File: src/rtl/ex_wb_skid_pkg.sv
// Shared core definitions for the EX-to-WB result path.
package ex_wb_skid_pkg;

  localparam int unsigned XLEN_DEF       = 32;
  localparam int unsigned REG_ADDR_W_DEF = 5;
  localparam int unsigned REG_ZERO       = 0;

  typedef struct packed {
    logic [REG_ADDR_W_DEF-1:0] rd;
    logic                      we;
    logic [XLEN_DEF-1:0]       data;
  } result_t;

  typedef enum logic [1:0] {
    EMPTY = 2'd0,
    ONE   = 2'd1,
    FULL  = 2'd2
  } skid_state_e;

endpackage

File: src/rtl/ex_wb_skid_fwd_match.sv
// Forwarding lookup of one source index against the OUT and SKID entries.
module fwd_match
  import ex_wb_skid_pkg::*;
#(
  parameter int unsigned XLEN       = XLEN_DEF,
  parameter int unsigned REG_ADDR_W = REG_ADDR_W_DEF
) (
  input  logic                  out_valid,
  input  logic [REG_ADDR_W-1:0] out_rd,
  input  logic                  out_we,
  input  logic [XLEN-1:0]       out_data,
  input  logic                  skid_valid,
  input  logic [REG_ADDR_W-1:0] skid_rd,
  input  logic                  skid_we,
  input  logic [XLEN-1:0]       skid_data,
  input  logic [REG_ADDR_W-1:0] rs,
  output logic                  hit,
  output logic [XLEN-1:0]       data
);

  logic out_hit;
  logic skid_hit;

  always_comb begin
    out_hit  = out_valid && out_we && (out_rd != REG_ADDR_W'(REG_ZERO)) && (out_rd == rs);
    skid_hit = skid_valid && skid_we && (skid_rd != REG_ADDR_W'(REG_ZERO)) && (skid_rd == rs);
    hit      = out_hit || skid_hit;
    // SKID holds the younger result, so it shadows OUT
    if (skid_hit) begin
      data = skid_data;
    end else if (out_hit) begin
      data = out_data;
    end else begin
      data = '0;
    end
  end

endmodule

File: src/rtl/ex_wb_skid.sv
// EX-to-WB result stage: 2-entry skid buffer toward WB plus forwarding lookup for ID.
module ex_wb_skid
  import ex_wb_skid_pkg::*;
#(
  parameter int unsigned XLEN       = XLEN_DEF,
  parameter int unsigned REG_ADDR_W = REG_ADDR_W_DEF
) (
  input  logic                  clk,
  input  logic                  rst,
  input  logic                  ex_valid_i,
  output logic                  ex_ready_o,
  input  logic [REG_ADDR_W-1:0] ex_rd_i,
  input  logic                  ex_we_i,
  input  logic [XLEN-1:0]       ex_result_i,
  output logic                  wb_valid_o,
  input  logic                  wb_ready_i,
  output logic [REG_ADDR_W-1:0] wb_rd_o,
  output logic                  wb_we_o,
  output logic [XLEN-1:0]       wb_result_o,
  input  logic                  flush_i,
  input  logic [REG_ADDR_W-1:0] id_rs1_i,
  input  logic [REG_ADDR_W-1:0] id_rs2_i,
  output logic                  fwd_rs1_hit_o,
  output logic                  fwd_rs2_hit_o,
  output logic [XLEN-1:0]       fwd_rs1_data_o,
  output logic [XLEN-1:0]       fwd_rs2_data_o,
  output logic [1:0]            occ_o
);

  typedef struct packed {
    logic [REG_ADDR_W-1:0] rd;
    logic                  we;
    logic [XLEN-1:0]       data;
  } entry_t;

  skid_state_e state_q, state_n;
  entry_t      out_q, skid_q, ex_in;
  logic        out_v, skid_v;
  logic        ex_fire, wb_fire;
  logic        load_out, load_skid, move_skid;

  assign out_v  = (state_q != EMPTY);
  assign skid_v = (state_q == FULL);
  assign ex_in  = '{rd: ex_rd_i, we: ex_we_i, data: ex_result_i};

  // Ready depends only on registered state so WB back-pressure never reaches EX combinationally
  assign ex_ready_o = !skid_v && !rst;
  assign ex_fire    = ex_valid_i && ex_ready_o;
  assign wb_fire    = out_v && wb_ready_i;

  always_comb begin
    state_n   = state_q;
    load_out  = 1'b0;
    load_skid = 1'b0;
    move_skid = 1'b0;
    if (flush_i) begin
      state_n = EMPTY;
    end else begin
      unique case (state_q)
        EMPTY: begin
          if (ex_fire) begin
            state_n  = ONE;
            load_out = 1'b1;
          end
        end
        ONE: begin
          if (ex_fire && wb_fire) begin
            load_out = 1'b1;
          end else if (wb_fire) begin
            state_n = EMPTY;
          end else if (ex_fire) begin
            state_n   = FULL;
            load_skid = 1'b1;
          end
        end
        FULL: begin
          if (wb_fire) begin
            state_n   = ONE;
            move_skid = 1'b1;
          end
        end
        default: state_n = EMPTY;
      endcase
    end
  end

  always_ff @(posedge clk) begin
    if (rst) begin
      state_q <= EMPTY;
      out_q   <= '0;
      skid_q  <= '0;
    end else begin
      state_q <= state_n;
      if (load_out) begin
        out_q <= ex_in;
      end else if (move_skid) begin
        out_q <= skid_q;
      end
      if (load_skid) begin
        skid_q <= ex_in;
      end
    end
  end

  assign wb_valid_o  = out_v;
  assign wb_rd_o     = out_v ? out_q.rd   : '0;
  assign wb_we_o     = out_v ? out_q.we   : 1'b0;
  assign wb_result_o = out_v ? out_q.data : '0;
  assign occ_o       = {1'b0, out_v} + {1'b0, skid_v};

  fwd_match #(
    .XLEN       (XLEN),
    .REG_ADDR_W (REG_ADDR_W)
  ) u_fwd_rs1 (
    .out_valid  (out_v),
    .out_rd     (out_q.rd),
    .out_we     (out_q.we),
    .out_data   (out_q.data),
    .skid_valid (skid_v),
    .skid_rd    (skid_q.rd),
    .skid_we    (skid_q.we),
    .skid_data  (skid_q.data),
    .rs         (id_rs1_i),
    .hit        (fwd_rs1_hit_o),
    .data       (fwd_rs1_data_o)
  );

  fwd_match #(
    .XLEN       (XLEN),
    .REG_ADDR_W (REG_ADDR_W)
  ) u_fwd_rs2 (
    .out_valid  (out_v),
    .out_rd     (out_q.rd),
    .out_we     (out_q.we),
    .out_data   (out_q.data),
    .skid_valid (skid_v),
    .skid_rd    (skid_q.rd),
    .skid_we    (skid_q.we),
    .skid_data  (skid_q.data),
    .rs         (id_rs2_i),
    .hit        (fwd_rs2_hit_o),
    .data       (fwd_rs2_data_o)
  );

endmodule

File: config.mk
export PLATFORM = asap7
export DESIGN_NAME = ex_wb_skid
export DESIGN_NICKNAME = d
export VERILOG_FILES = /design/src/rtl/ex_wb_skid_pkg.sv /design/src/rtl/ex_wb_skid_fwd_match.sv /design/src/rtl/ex_wb_skid.sv
export SDC_FILE = /design/constraint.sdc
export NUM_CORES = 1
export LEC_CHECK = 0
export ABC_CLOCK_PERIOD_IN_PS = 300
export BUFFER_PORTS_ARGS = -buffer_cell BUFx2_ASAP7_75t_R
export CELL_PAD_IN_SITES_DETAIL_PLACEMENT = 1
export CELL_PAD_IN_SITES_GLOBAL_PLACEMENT = 1
export CORE_UTILIZATION = 41
export CORNER = BC
export CTS_BUF_LIST = BUFx16f_ASAP7_75t_R
export DETAILED_ROUTE_END_ITERATION = 8
export GPL_TIMING_DRIVEN = 0
export PLACE_DENSITY_LB_ADDON = 0.2
export SLEW_MARGIN = 20
export SYNTH_ARGS = -nofsm -noshare
export SYNTH_HDL_FRONTEND = slang
export SYNTH_HIERARCHICAL = 1
export SYNTH_MINIMUM_KEEP_SIZE = 0
export SYNTH_SLANG_ARGS = --single-unit
File: constraint.sdc
# times in ps, capacitances in fF
create_clock -name clk -period 300 [get_ports clk]
set_clock_uncertainty 5 [all_clocks]
set_input_delay 30 -clock clk [delete_from_list [all_inputs] [get_ports clk]]
set_output_delay 30 -clock clk [all_outputs]
set_load 5 [all_outputs]
==> results.md, run 1 <==
* Clk sinks at 78
* Drt initial violations at 181
* Ys async rst share at 0
* Startpoint types: flop
* Max FO, Critical Path at 7
* RSZ-0062 raised after global routing: yes
* Most used DFF post-synth: DFFHQNx1
* Worst-Skew Late Latency at 39 ps
* Most common cell in the netlist: INVx1
* CP Launch Point: state_q[1]
* Max Buffers Root-to-Sink at 2
* H-tree Lvls at 3
* ANT cells at 0
* Vias/cell at 7.82
* Final Hold Vio Count at 0
* Max_slew headroom at 0.803
* Setup violators final at 0
* Fin crit share at 0.989
* Fraction of layout cells with a size suffix above 1 at 0.456
* Worst path buffer plus inverter count at 5
* Syn Nets at 722
* Synth cell types at 31
* Share of the synthesized area in the top cell type at 0.262
* CTS Root Cell: BUFx16f
* Clk slew on worst S/H paths at 10 ps
* PwrDens at 9760 nW/um^2
* Routability Congestion at 0.617
* Boundary Pins at 161
* Fin. max-slew vios at 0
* Crit-path leading delay family: buffers and inverters
* FF-to-FF setup slack at 69 ps
* Pre-antenna DRT Iters at 4
* Post-synthesis sequential area ratio at 0.262
* Largest net degree at the start of global routing at 15
* Die Y at 16.5 microns
* Crit path DAT at 262 ps
* Synth area leader: DFFHQNx1
* Synth Register Bits at 78
* Leakage power at 77.3 nW
* Post-Route WL at 2.70 mm
* Total GRT Usage at 0.116
* Status: complete, no violations
* Starting Density at 0.419
* Max Fclk at 3370 MHz
* FP Rows at 53
* Final worst path period need at 297 ps
* Post-Syn Area per Cell at 0.130 sq um
* HPWL Detailed at 2.06 mm
* Peak ir drop on the vdd network at 3730 uV
* Mapped Area at 86.7 sq um
* Port Buf Inserts at 159
* Kind of critical path: reg -> out
* Die width at 16.5 microns
* Worst-path cell chain: INVx2, AND2x4, AND2x4, OA211x2, BUFx6f, NAND3x2, BUFx6f, BUFx4f, AO31x2, BUFx3
* Die Area at 274 sq um
* First-pass GRT wire length at 4.03 mm
* Ys Warns at 34
* Critical R2R Launch: state_q[1]
* Mapped Cells at 669
* Setup TNS at 0 ps
* Final net count at 908
* CP max stage cell: DFFHQNx2
* Wire length per cell at 2.80 microns
* Layout overhead on the synthesized area at 25.1%
* CORE AREA at 207 sq um
* Actual slew at the worst max-slew pin at 63.0 ps
* Cts bufs inserted at 9
* DRC Markers at 0
* Hold Path Class: in -> reg
* CP Data Required Time at 265 ps
* Max Cap Viol at 0
* CP Capture Type: primary output
* Vias in the first global route at 7343
* Vias at 7555
* Overflow after GRT at 0
* CTS tree: built
* Synth area leaders: DFFHQNx1 26%, AO31x2 13%, AND4x1 7.9%
* Worst setup margin at 3.25 ps
* DRT antenna net count at 0
* Critical Path Max Stage Delay at 48 ps
* Commonest cells in the synthesized netlist: 89 x INVx1, 78 x DFFHQNx1, 67 x AND4x1, 50 x AO31x2, 45 x BUFx2
* Worst Hold Launch: ex_result_i[5]
* Worst slack, placed at -25.9 ps
sequential cells by signal, indices dropped and copies added (netlist names):
| name | cells |
|---|---|
| skid_q | 38 |
| state_q | 2 |
| out_q | 38 |
layer usage:
metal / track usage / vias up / routed length, microns
M1: - / 2771 / -
M2: 0.253 / 4150 / 1030
M3: 0.244 / 510 / 1350
M4: 0.0257 / 124 / 211
M5: 0.0383 / 0 / 114
M6: 0 / 0 / 0
M7: 0 / - / 0
power breakdown:
part           leakage [nW]  switching [mW]  internal (mW)  total (mW)
registers              12.9         0.00846          0.407       0.416
logic                  60.7          0.0815         0.0528       0.134
clock network          3.63           0.195          0.314       0.509
total                  77.3           0.285          0.774        1.06
what timing repair did:
item | in CTS | in global routing
gates cloned | 1 | 3
gates resized for setup | 14 | 67
hold buffers | 0 | 0
pin swaps | 1 | 3
setup buffers | 5 | 9
setup endpoints to repair | 66 | 66
through the flow:
stage | area [sq um] | utilization | power, mW | std cells | hold slack (ps)
final | 108 | 0.524 | 1.06 | 966 | 2.54
after global routing | 108 | 0.524 | 1.08 | 966 | 1.61
after CTS | 106 | 0.512 | 1.06 | 954 | 0.497
after detailed placement | 101 | 0.490 | 0.556 | 934 | 43.7
after global placement | 101 | 0.490 | 0.554 | 934 | 43.6
after floorplan | 86.8 | - | 0.515 | 669 | 29.0
area by class of cell:
cell class	count	area (sq um)
fill	1430	98.6
multi-input combinational	431	53.3
clock inverter	6	0.714
buffer	70	7.19
tap	106	3.09
timing repair buffer	176	14.2
clock buffer	10	3.21
sequential	78	22.8
inverter	89	3.92
cells in the final DEF (no fill, tap or decap), types with 3 or more instances in the layout:
master	synthesis	final
AND2x2	10	7
AND2x4	0	3
AND3x1	4	4
AND4x1	67	67
AND5x1	14	14
AO21x1	18	16
AO21x2	2	4
AO31x2	50	50
AOI21x1	38	38
AOI22x1	38	38
BUFx12f	5	5
BUFx16f	0	10
BUFx2	45	153
BUFx3	9	60
BUFx4f	2	10
BUFx6f	9	16
DFFHQNx1	78	76
INVx1	89	87
INVx2	0	5
NAND2x1	38	38
NOR2x1	40	40
OA211x2	42	42
OR3x1	39	39
OR4x1	4	4
XNOR2x1	4	4
XNOR2x2	12	12
worst paths after layout:
| check | cells past startpoint | end |
|---|---|---|
| max | 10 | fwd_rs1_data_o[22] |
| min reg2reg | 2 | out_q[27] |
| min | 3 | out_q[5] |
| max reg2reg | 8 | out_q[15] |
cells by family after synthesis:
logic type,share of synthesized area
and+or+nand+nor,0.251
xor gates and xnor gates,0.0303
buffers and inverters,0.127
AOI/OAI and AO/OA,0.329
DFF,0.262
tightest hold or removal path: cells and delay by family:
kind / cells / cell delay (ps)
compound gates: 2 / 15
buf+inv: 1 / 12
Power figures use the tool's default switching activity.
==> run 2: changes to the inputs <==
Settings changed: GPL_TIMING_DRIVEN 0 to unset.
==> results.md, run 2 (synthesis results as in run 1) <==
* CP Capture Type: primary output (unchanged)
* Fraction of layout cells with a size suffix above 1 at 0.418 (was 0.456)
* Setup TNS at 0 ps (unchanged)
* Worst Hold Launch: ex_rd_i[0] (was ex_result_i[5])
* Status: complete, no violations (unchanged)
* Top flop regs: out_q (38), skid_q (38), state_q (2) (unchanged)
* Most frequent cells in the layout: 160 x BUFx2, 89 x INVx1, 77 x DFFHQNx1 (was 153 x BUFx2, 87 x INVx1, 76 x DFFHQNx1)
* Sink of the worst hold path: out_q[33] (was out_q[5])
* Die width at 16.5 microns (unchanged)
* Actual slew at the worst max-slew pin at 127 ps (was 63.0 ps)
* Hold path cells at 3 (unchanged)
* Clk slew on worst S/H paths at 9 ps (was 10 ps)
* FILL cells at 1412 (was 1430)
* Worst R2R End: skid_q[22] (was out_q[15])
* Critical R2R Launch: state_q[0] (was state_q[1])
* Final Hold Vio Count at 0 (unchanged)
* Critical Path Max Stage Delay at 39 ps (was 48 ps)
* Vias at 7097 (was 7555)
* Final worst path period need at 294 ps (was 297 ps)
* Starting Density at 0.419 (unchanged)
* Routability Congestion at 0.581 (was 0.617)
* CTS tree: built (unchanged)
* Crit path DAT at 259 ps (was 262 ps)
* CP Data Required Time at 265 ps (about the same)
* ANT cells at 0 (unchanged)
* Max Buffers Root-to-Sink at 2 (unchanged)
* Placed Area at 97.3 sq um (was 101 sq um)
* Cell count after placement at 890 (was 934)
* DRC Markers at 0 (unchanged)
* Layout overhead on the synthesized area at 17.6% (was 25.1%)
* Port Buf Inserts at 160 (was 159)
* HPWL Detailed at 1.78 mm (was 2.06 mm)
* Max Fclk at 3400 MHz (was 3370 MHz)
* FF-to-FF setup slack at 49 ps (was 69 ps)
* Worst-path cell chain: INVx1, OR4x1, AO21x1, BUFx4f, AND4x1, AO31x2, BUFx2 (was INVx2, AND2x4, AND2x4, OA211x2, BUFx6f, NAND3x2, BUFx6f, BUFx4f, AO31x2, BUFx3)
* Largest net degree at the start of global routing at 45 (was 15)
* Max FO, Critical Path at 33 (was 7)
* Fin. max-slew vios at 0 (unchanged)
* Pre-antenna DRT Iters at 4 (unchanged)
* Peak ir drop on the vdd network at 4080 uV (was 3730 uV)
* Die Area at 274 sq um (unchanged)
* Die Y at 16.5 microns (unchanged)
* CORE AREA at 207 sq um (unchanged)
* Util after Layout at 0.492 (was 0.524)
* DRT antenna net count at 0 (unchanged)
* Cts bufs inserted at 9 (unchanged)
* Clk sinks at 78 (unchanged)
* Vias in the first global route at 6876 (was 7343)
* CTS Hold Bufs at 0 (unchanged)
* Max Cap Viol at 0 (unchanged)
* FP Rows at 53 (unchanged)
* Vias/cell at 7.78 (was 7.82)
* Overflow after GRT at 0 (unchanged)
* Startpoint types: flop (unchanged)
* CP max stage cell: DFFHQNx1 (was DFFHQNx2)
* Hold Slack at 2.37 ps (was 2.54 ps)
* Post-route design area at 102 sq um (was 108 sq um)
* Total GRT Usage at 0.104 (was 0.116)
* Commonest non-fill, non-tap cell in the layout: BUFx2 (unchanged)
* CTS Root Cell: BUFx16f (unchanged)
* Max_slew headroom at 0.603 (was 0.803)
* PwrDens at 9770 nW/um^2 (was 9760 nW/um^2)
* First-pass GRT wire length at 3.70 mm (was 4.03 mm)
* Post-Route WL at 2.43 mm (was 2.70 mm)
* Drt initial violations at 131 (was 181)
* Reg2Reg Depth at 6 (was 8)
* Leakage power at 68.3 nW (was 77.3 nW)
* Setup violators final at 0 (unchanged)
* Fin cells at 912 (was 966)
* Final net count at 855 (was 908)
* Fin crit share at 0.980 (was 0.989)
* Hold Path Class: in -> reg (unchanged)
* Worst-Skew Late Latency at 39 ps (about the same)
* H-tree Lvls at 3 (unchanged)
* Wire length per cell at 2.66 microns (was 2.80 microns)
* Kind of critical path: reg -> out (unchanged)
* Boundary Pins at 161 (unchanged)
* RSZ-0062 raised after global routing: no (was yes)
run 2: how the worst max path moves through the flow:
stage               startpoint                 end  slack (ps)  depth (start not counted)
detailed placement  state_q[1]  fwd_rs1_data_o[16]          31                          8
global route        state_q[1]   fwd_rs1_data_o[1]         0.3                          8
global placement    state_q[1]   fwd_rs1_data_o[9]          35                          8
floorplan           state_q[0]  fwd_rs1_data_o[10]           4                         10
CTS                 state_q[0]       fwd_rs1_hit_o         0.1                          8
finish              skid_q[33]   fwd_rs2_data_o[2]           6                          7
run 2: worst max-delay path: cells and delay by family, from the launching register on:
kind                   cells  cell delay (ps)
buffers and inverters      3               76
AO/OA/AOI/OAI              2               42
AND/OR/NAND/NOR            2               51
flip-flops                 1               39
run 2: final cells by class:
type                            count  area, sq um  share of cell area
Multi-Input combinational cell    430         53.1               0.521
Sequential cell                    78         22.8               0.223
Timing Repair Buffer              194         15.8               0.155
Clock buffer                        9         2.89              0.0283
Clock inverter                      6        0.394             0.00386
Tap cell                          106         3.09              0.0303
Inverter                           89         3.92              0.0385
run 2: metal layers:
layer | vias up | wire (microns) | GRT usage | part of all wire
M1 | 2663 | - | - | -
M2 | 3914 | 920 | 0.224 | 0.38
M3 | 409 | 1220 | 0.220 | 0.50
M4 | 111 | 187 | 0.0318 | 0.077
M5 | 0 | 94 | 0.0297 | 0.039
M6 | 0 | 0 | 0 | 0
M7 | - | 0 | 0 | 0
run 2: report_power, final:
part | switching [mW] | internal [mW]
combinational | 0.0781 | 0.0483
sequential | 0.00855 | 0.408
clock | 0.174 | 0.280
run 2: stage by stage:
stage / setup slack (ps) / power (mW)
floorplan: 4.20 / 0.515
global placement: 34.5 / 0.549
detailed placement: 31.4 / 0.551
CTS: 0.111 / 1.00
global route: 0.333 / 1.02
finish: 5.98 / 0.996
run 2: repair_timing:
action	in CTS	in global routing
setup endpoints to repair	66	63
cloned	0	0
setup buffers	1	6
pin swaps	1	2
resized for setup	12	17
==> run 3: changes to the inputs <==
Settings changed: CELL_PAD_IN_SITES_GLOBAL_PLACEMENT 1 to 2, CORE_UTILIZATION 41 to 35, CTS_CLUSTER_DIAMETER set to 50, PLACE_DENSITY_LB_ADDON 0.2 to 0.1.
==> results.md, run 3 (synthesis results as in run 1) <==
* Status: complete, no violations (unchanged)
* Fraction of layout cells with a size suffix above 1 at 0.424 (was 0.418)
* Final net count at 854 (was 855)
* Setup violators final at 0 (unchanged)
* Kind of critical path: reg -> out (unchanged)
* Die Y at 17.7 microns (was 16.5 microns)
* PwrDens at 9810 nW/um^2 (was 9770 nW/um^2)
* Max Buffers Root-to-Sink at 2 (unchanged)
* FILL cells at 1554 (was 1412)
* Leakage power at 67.9 nW (was 68.3 nW)
* Top flop regs: out_q (38), skid_q (38), state_q (2) (unchanged)
* Clk sinks at 78 (unchanged)
* Die Area at 315 sq um (was 274 sq um)
* Routability Congestion at 0.539 (was 0.581)
* Crit path DAT at 258 ps (was 259 ps)
* ANT cells at 0 (unchanged)
* Worst-path cell chain: AND2x2, INVx2, AND2x2, OA211x2, AND4x2, BUFx4f, AO31x2, BUFx2 (was INVx1, OR4x1, AO21x1, BUFx4f, AND4x1, AO31x2, BUFx2)
* Worst path buffer plus inverter count at 3 (unchanged)
* Largest net degree at the start of global routing at 42 (was 45)
* Startpoint types: flop (unchanged)
* Max_slew headroom at 0.573 (was 0.603)
* Most frequent cells in the layout: 163 x BUFx2, 84 x INVx1, 77 x DFFHQNx1 (was 160 x BUFx2, 89 x INVx1, 77 x DFFHQNx1)
* Max Fclk at 3420 MHz (was 3400 MHz)
* H-tree Lvls at 3 (unchanged)
* DRT antenna net count at 0 (unchanged)
* Cell mode on critical path: AND2x2
* First-pass GRT wire length at 3.87 mm (was 3.70 mm)
* CP Data Required Time at 265 ps (about the same)
* Layout overhead on the synthesized area at 17.7% (was 17.6%)
* Port Buf Inserts at 160 (unchanged)
* CP Depth at 8 (was 7)
* PnR Total Power at 1.00 mW (was 0.996 mW)
* Hold path cells at 3 (unchanged)
* Actual slew at the worst max-slew pin at 137 ps (was 127 ps)
* Vias in the first global route at 6867 (was 6876)
* Final Hold Vio Count at 0 (unchanged)
* Die width at 17.7 microns (was 16.5 microns)
* CORE AREA at 246 sq um (was 207 sq um)
* Boundary Pins at 161 (unchanged)
* Fin. max-slew vios at 0 (unchanged)
* Reg2Reg Depth at 6 (unchanged)
* CTS Root Cell: BUFx16f (unchanged)
* Post-Route WL at 2.59 mm (was 2.43 mm)
* Crit-path leading delay family: simple AND/OR/NAND/NOR gates (was buffers and inverters)
* FP Rows at 58 (was 53)
* Routed M2 length at 1.07 mm (was 920 microns)
* Overflow after GRT at 0 (unchanged)
* DRC Markers at 0 (unchanged)
* Commonest non-fill, non-tap cell in the layout: BUFx2 (unchanged)
* Setup TNS at 0 ps (unchanged)
* Clk slew on worst S/H paths at 12 ps (was 9 ps)
* CP max stage cell: DFFHQNx1 (unchanged)
* Vias/cell at 7.70 (was 7.78)
* Fin crit share at 0.976 (was 0.980)
* Worst-Skew Late Latency at 39 ps (about the same)
* Drt initial violations at 105 (was 131)
* M4 WL at 170 microns (was 187 microns)
* CP Capture Type: primary output (unchanged)
* CTS tree: built (unchanged)
* HPWL Detailed at 1.84 mm (was 1.78 mm)
* Final worst path period need at 293 ps (was 294 ps)
* Routed wl M3 at 1.27 mm (was 1.22 mm)
* Starting Density at 0.352 (was 0.419)
* RSZ-0062 raised after global routing: no (unchanged)
* Pre-antenna DRT Iters at 4 (unchanged)
* Vias at 7088 (was 7097)
* Critical Path Max Stage Delay at 45 ps (was 39 ps)
* Peak ir drop on the vdd network at 4160 uV (was 4080 uV)
* Max Cap Viol at 0 (unchanged)
* Max FO, Critical Path at 11 (was 33)
* Cts bufs inserted at 9 (unchanged)
* Total GRT Usage at 0.0967 (was 0.104)
* Wire length per cell at 2.82 microns (was 2.66 microns)
* Hold Path Class: in -> reg (unchanged)
run 3: changes by cell type in the layout (fill, tap and decap cells not counted), sizes merged:
cell | before | now
BUF | 203 | 202
INV | 95 | 94
run 3: metrics by stage:
| step | instances | cell area [sq um] | hold slack (ps) | util | setup slack (ps) |
|---|---|---|---|---|---|
| detailed placement | 896 | 97.2 | 43.6 | 0.395 | 29.3 |
| floorplan | 669 | 86.8 | 29.0 | - | 4.20 |
| finish | 920 | 102 | 2.08 | 0.415 | 7.17 |
| CTS | 917 | 101 | 0.0329 | 0.412 | 0.111 |
| global route | 920 | 102 | 0.798 | 0.415 | 0.178 |
| global placement | 896 | 97.2 | 43.6 | 0.395 | 32.2 |
run 3: worst paths after layout:
| path | start | endpoint | slack, ps |
|---|---|---|---|
| max | state_q[1] | fwd_rs2_data_o[13] | 7 |
| min | ex_result_i[24] | out_q[24] | 2 |
| max reg2reg | state_q[1] | out_q[28] | 71 |
| min reg2reg | out_q[24] | out_q[24] | 45 |
run 3: worst min-delay path, stage by stage:
cell and delay, ps:
BUFx2 12, AOI22x1 8, AOI21x1 7
run 3: what timing repair did:
item,in CTS,in global routing
hold buffers,3,0
hold endpoints to repair,3,0
gates resized for setup,17,9
cloned,0,0
setup buffers,4,3
pin swaps,3,2
setup endpoints to repair,66,64
run 3: layout make-up:
cell class | count | area [sq um] | share of cell area
timing repair buffer | 193 | 15.6 | 0.153
sequential | 78 | 22.8 | 0.223
multi-input combinational | 430 | 53.1 | 0.520
clock inverter | 5 | 0.350 | 0.00343
clock buffer | 9 | 2.89 | 0.0283
tap | 116 | 3.38 | 0.0332
inverter | 89 | 3.98 | 0.0390
run 3: power breakdown:
part | switching (mW) | total (mW) | internal (mW)
clock network | 0.179 | 0.458 | 0.279
registers | 0.00862 | 0.416 | 0.407
logic | 0.0787 | 0.127 | 0.0486
run 3: metal layers:
metal / part of all wire / vias up / global-route usage
M1: - / 2660 / -
M2: 0.41 / 3924 / 0.217
M3: 0.49 / 392 / 0.199
M4: 0.066 / 112 / 0.0281
M5: 0.034 / 0 / 0.0259
M6: 0 / 0 / 0
M7: 0 / - / 0
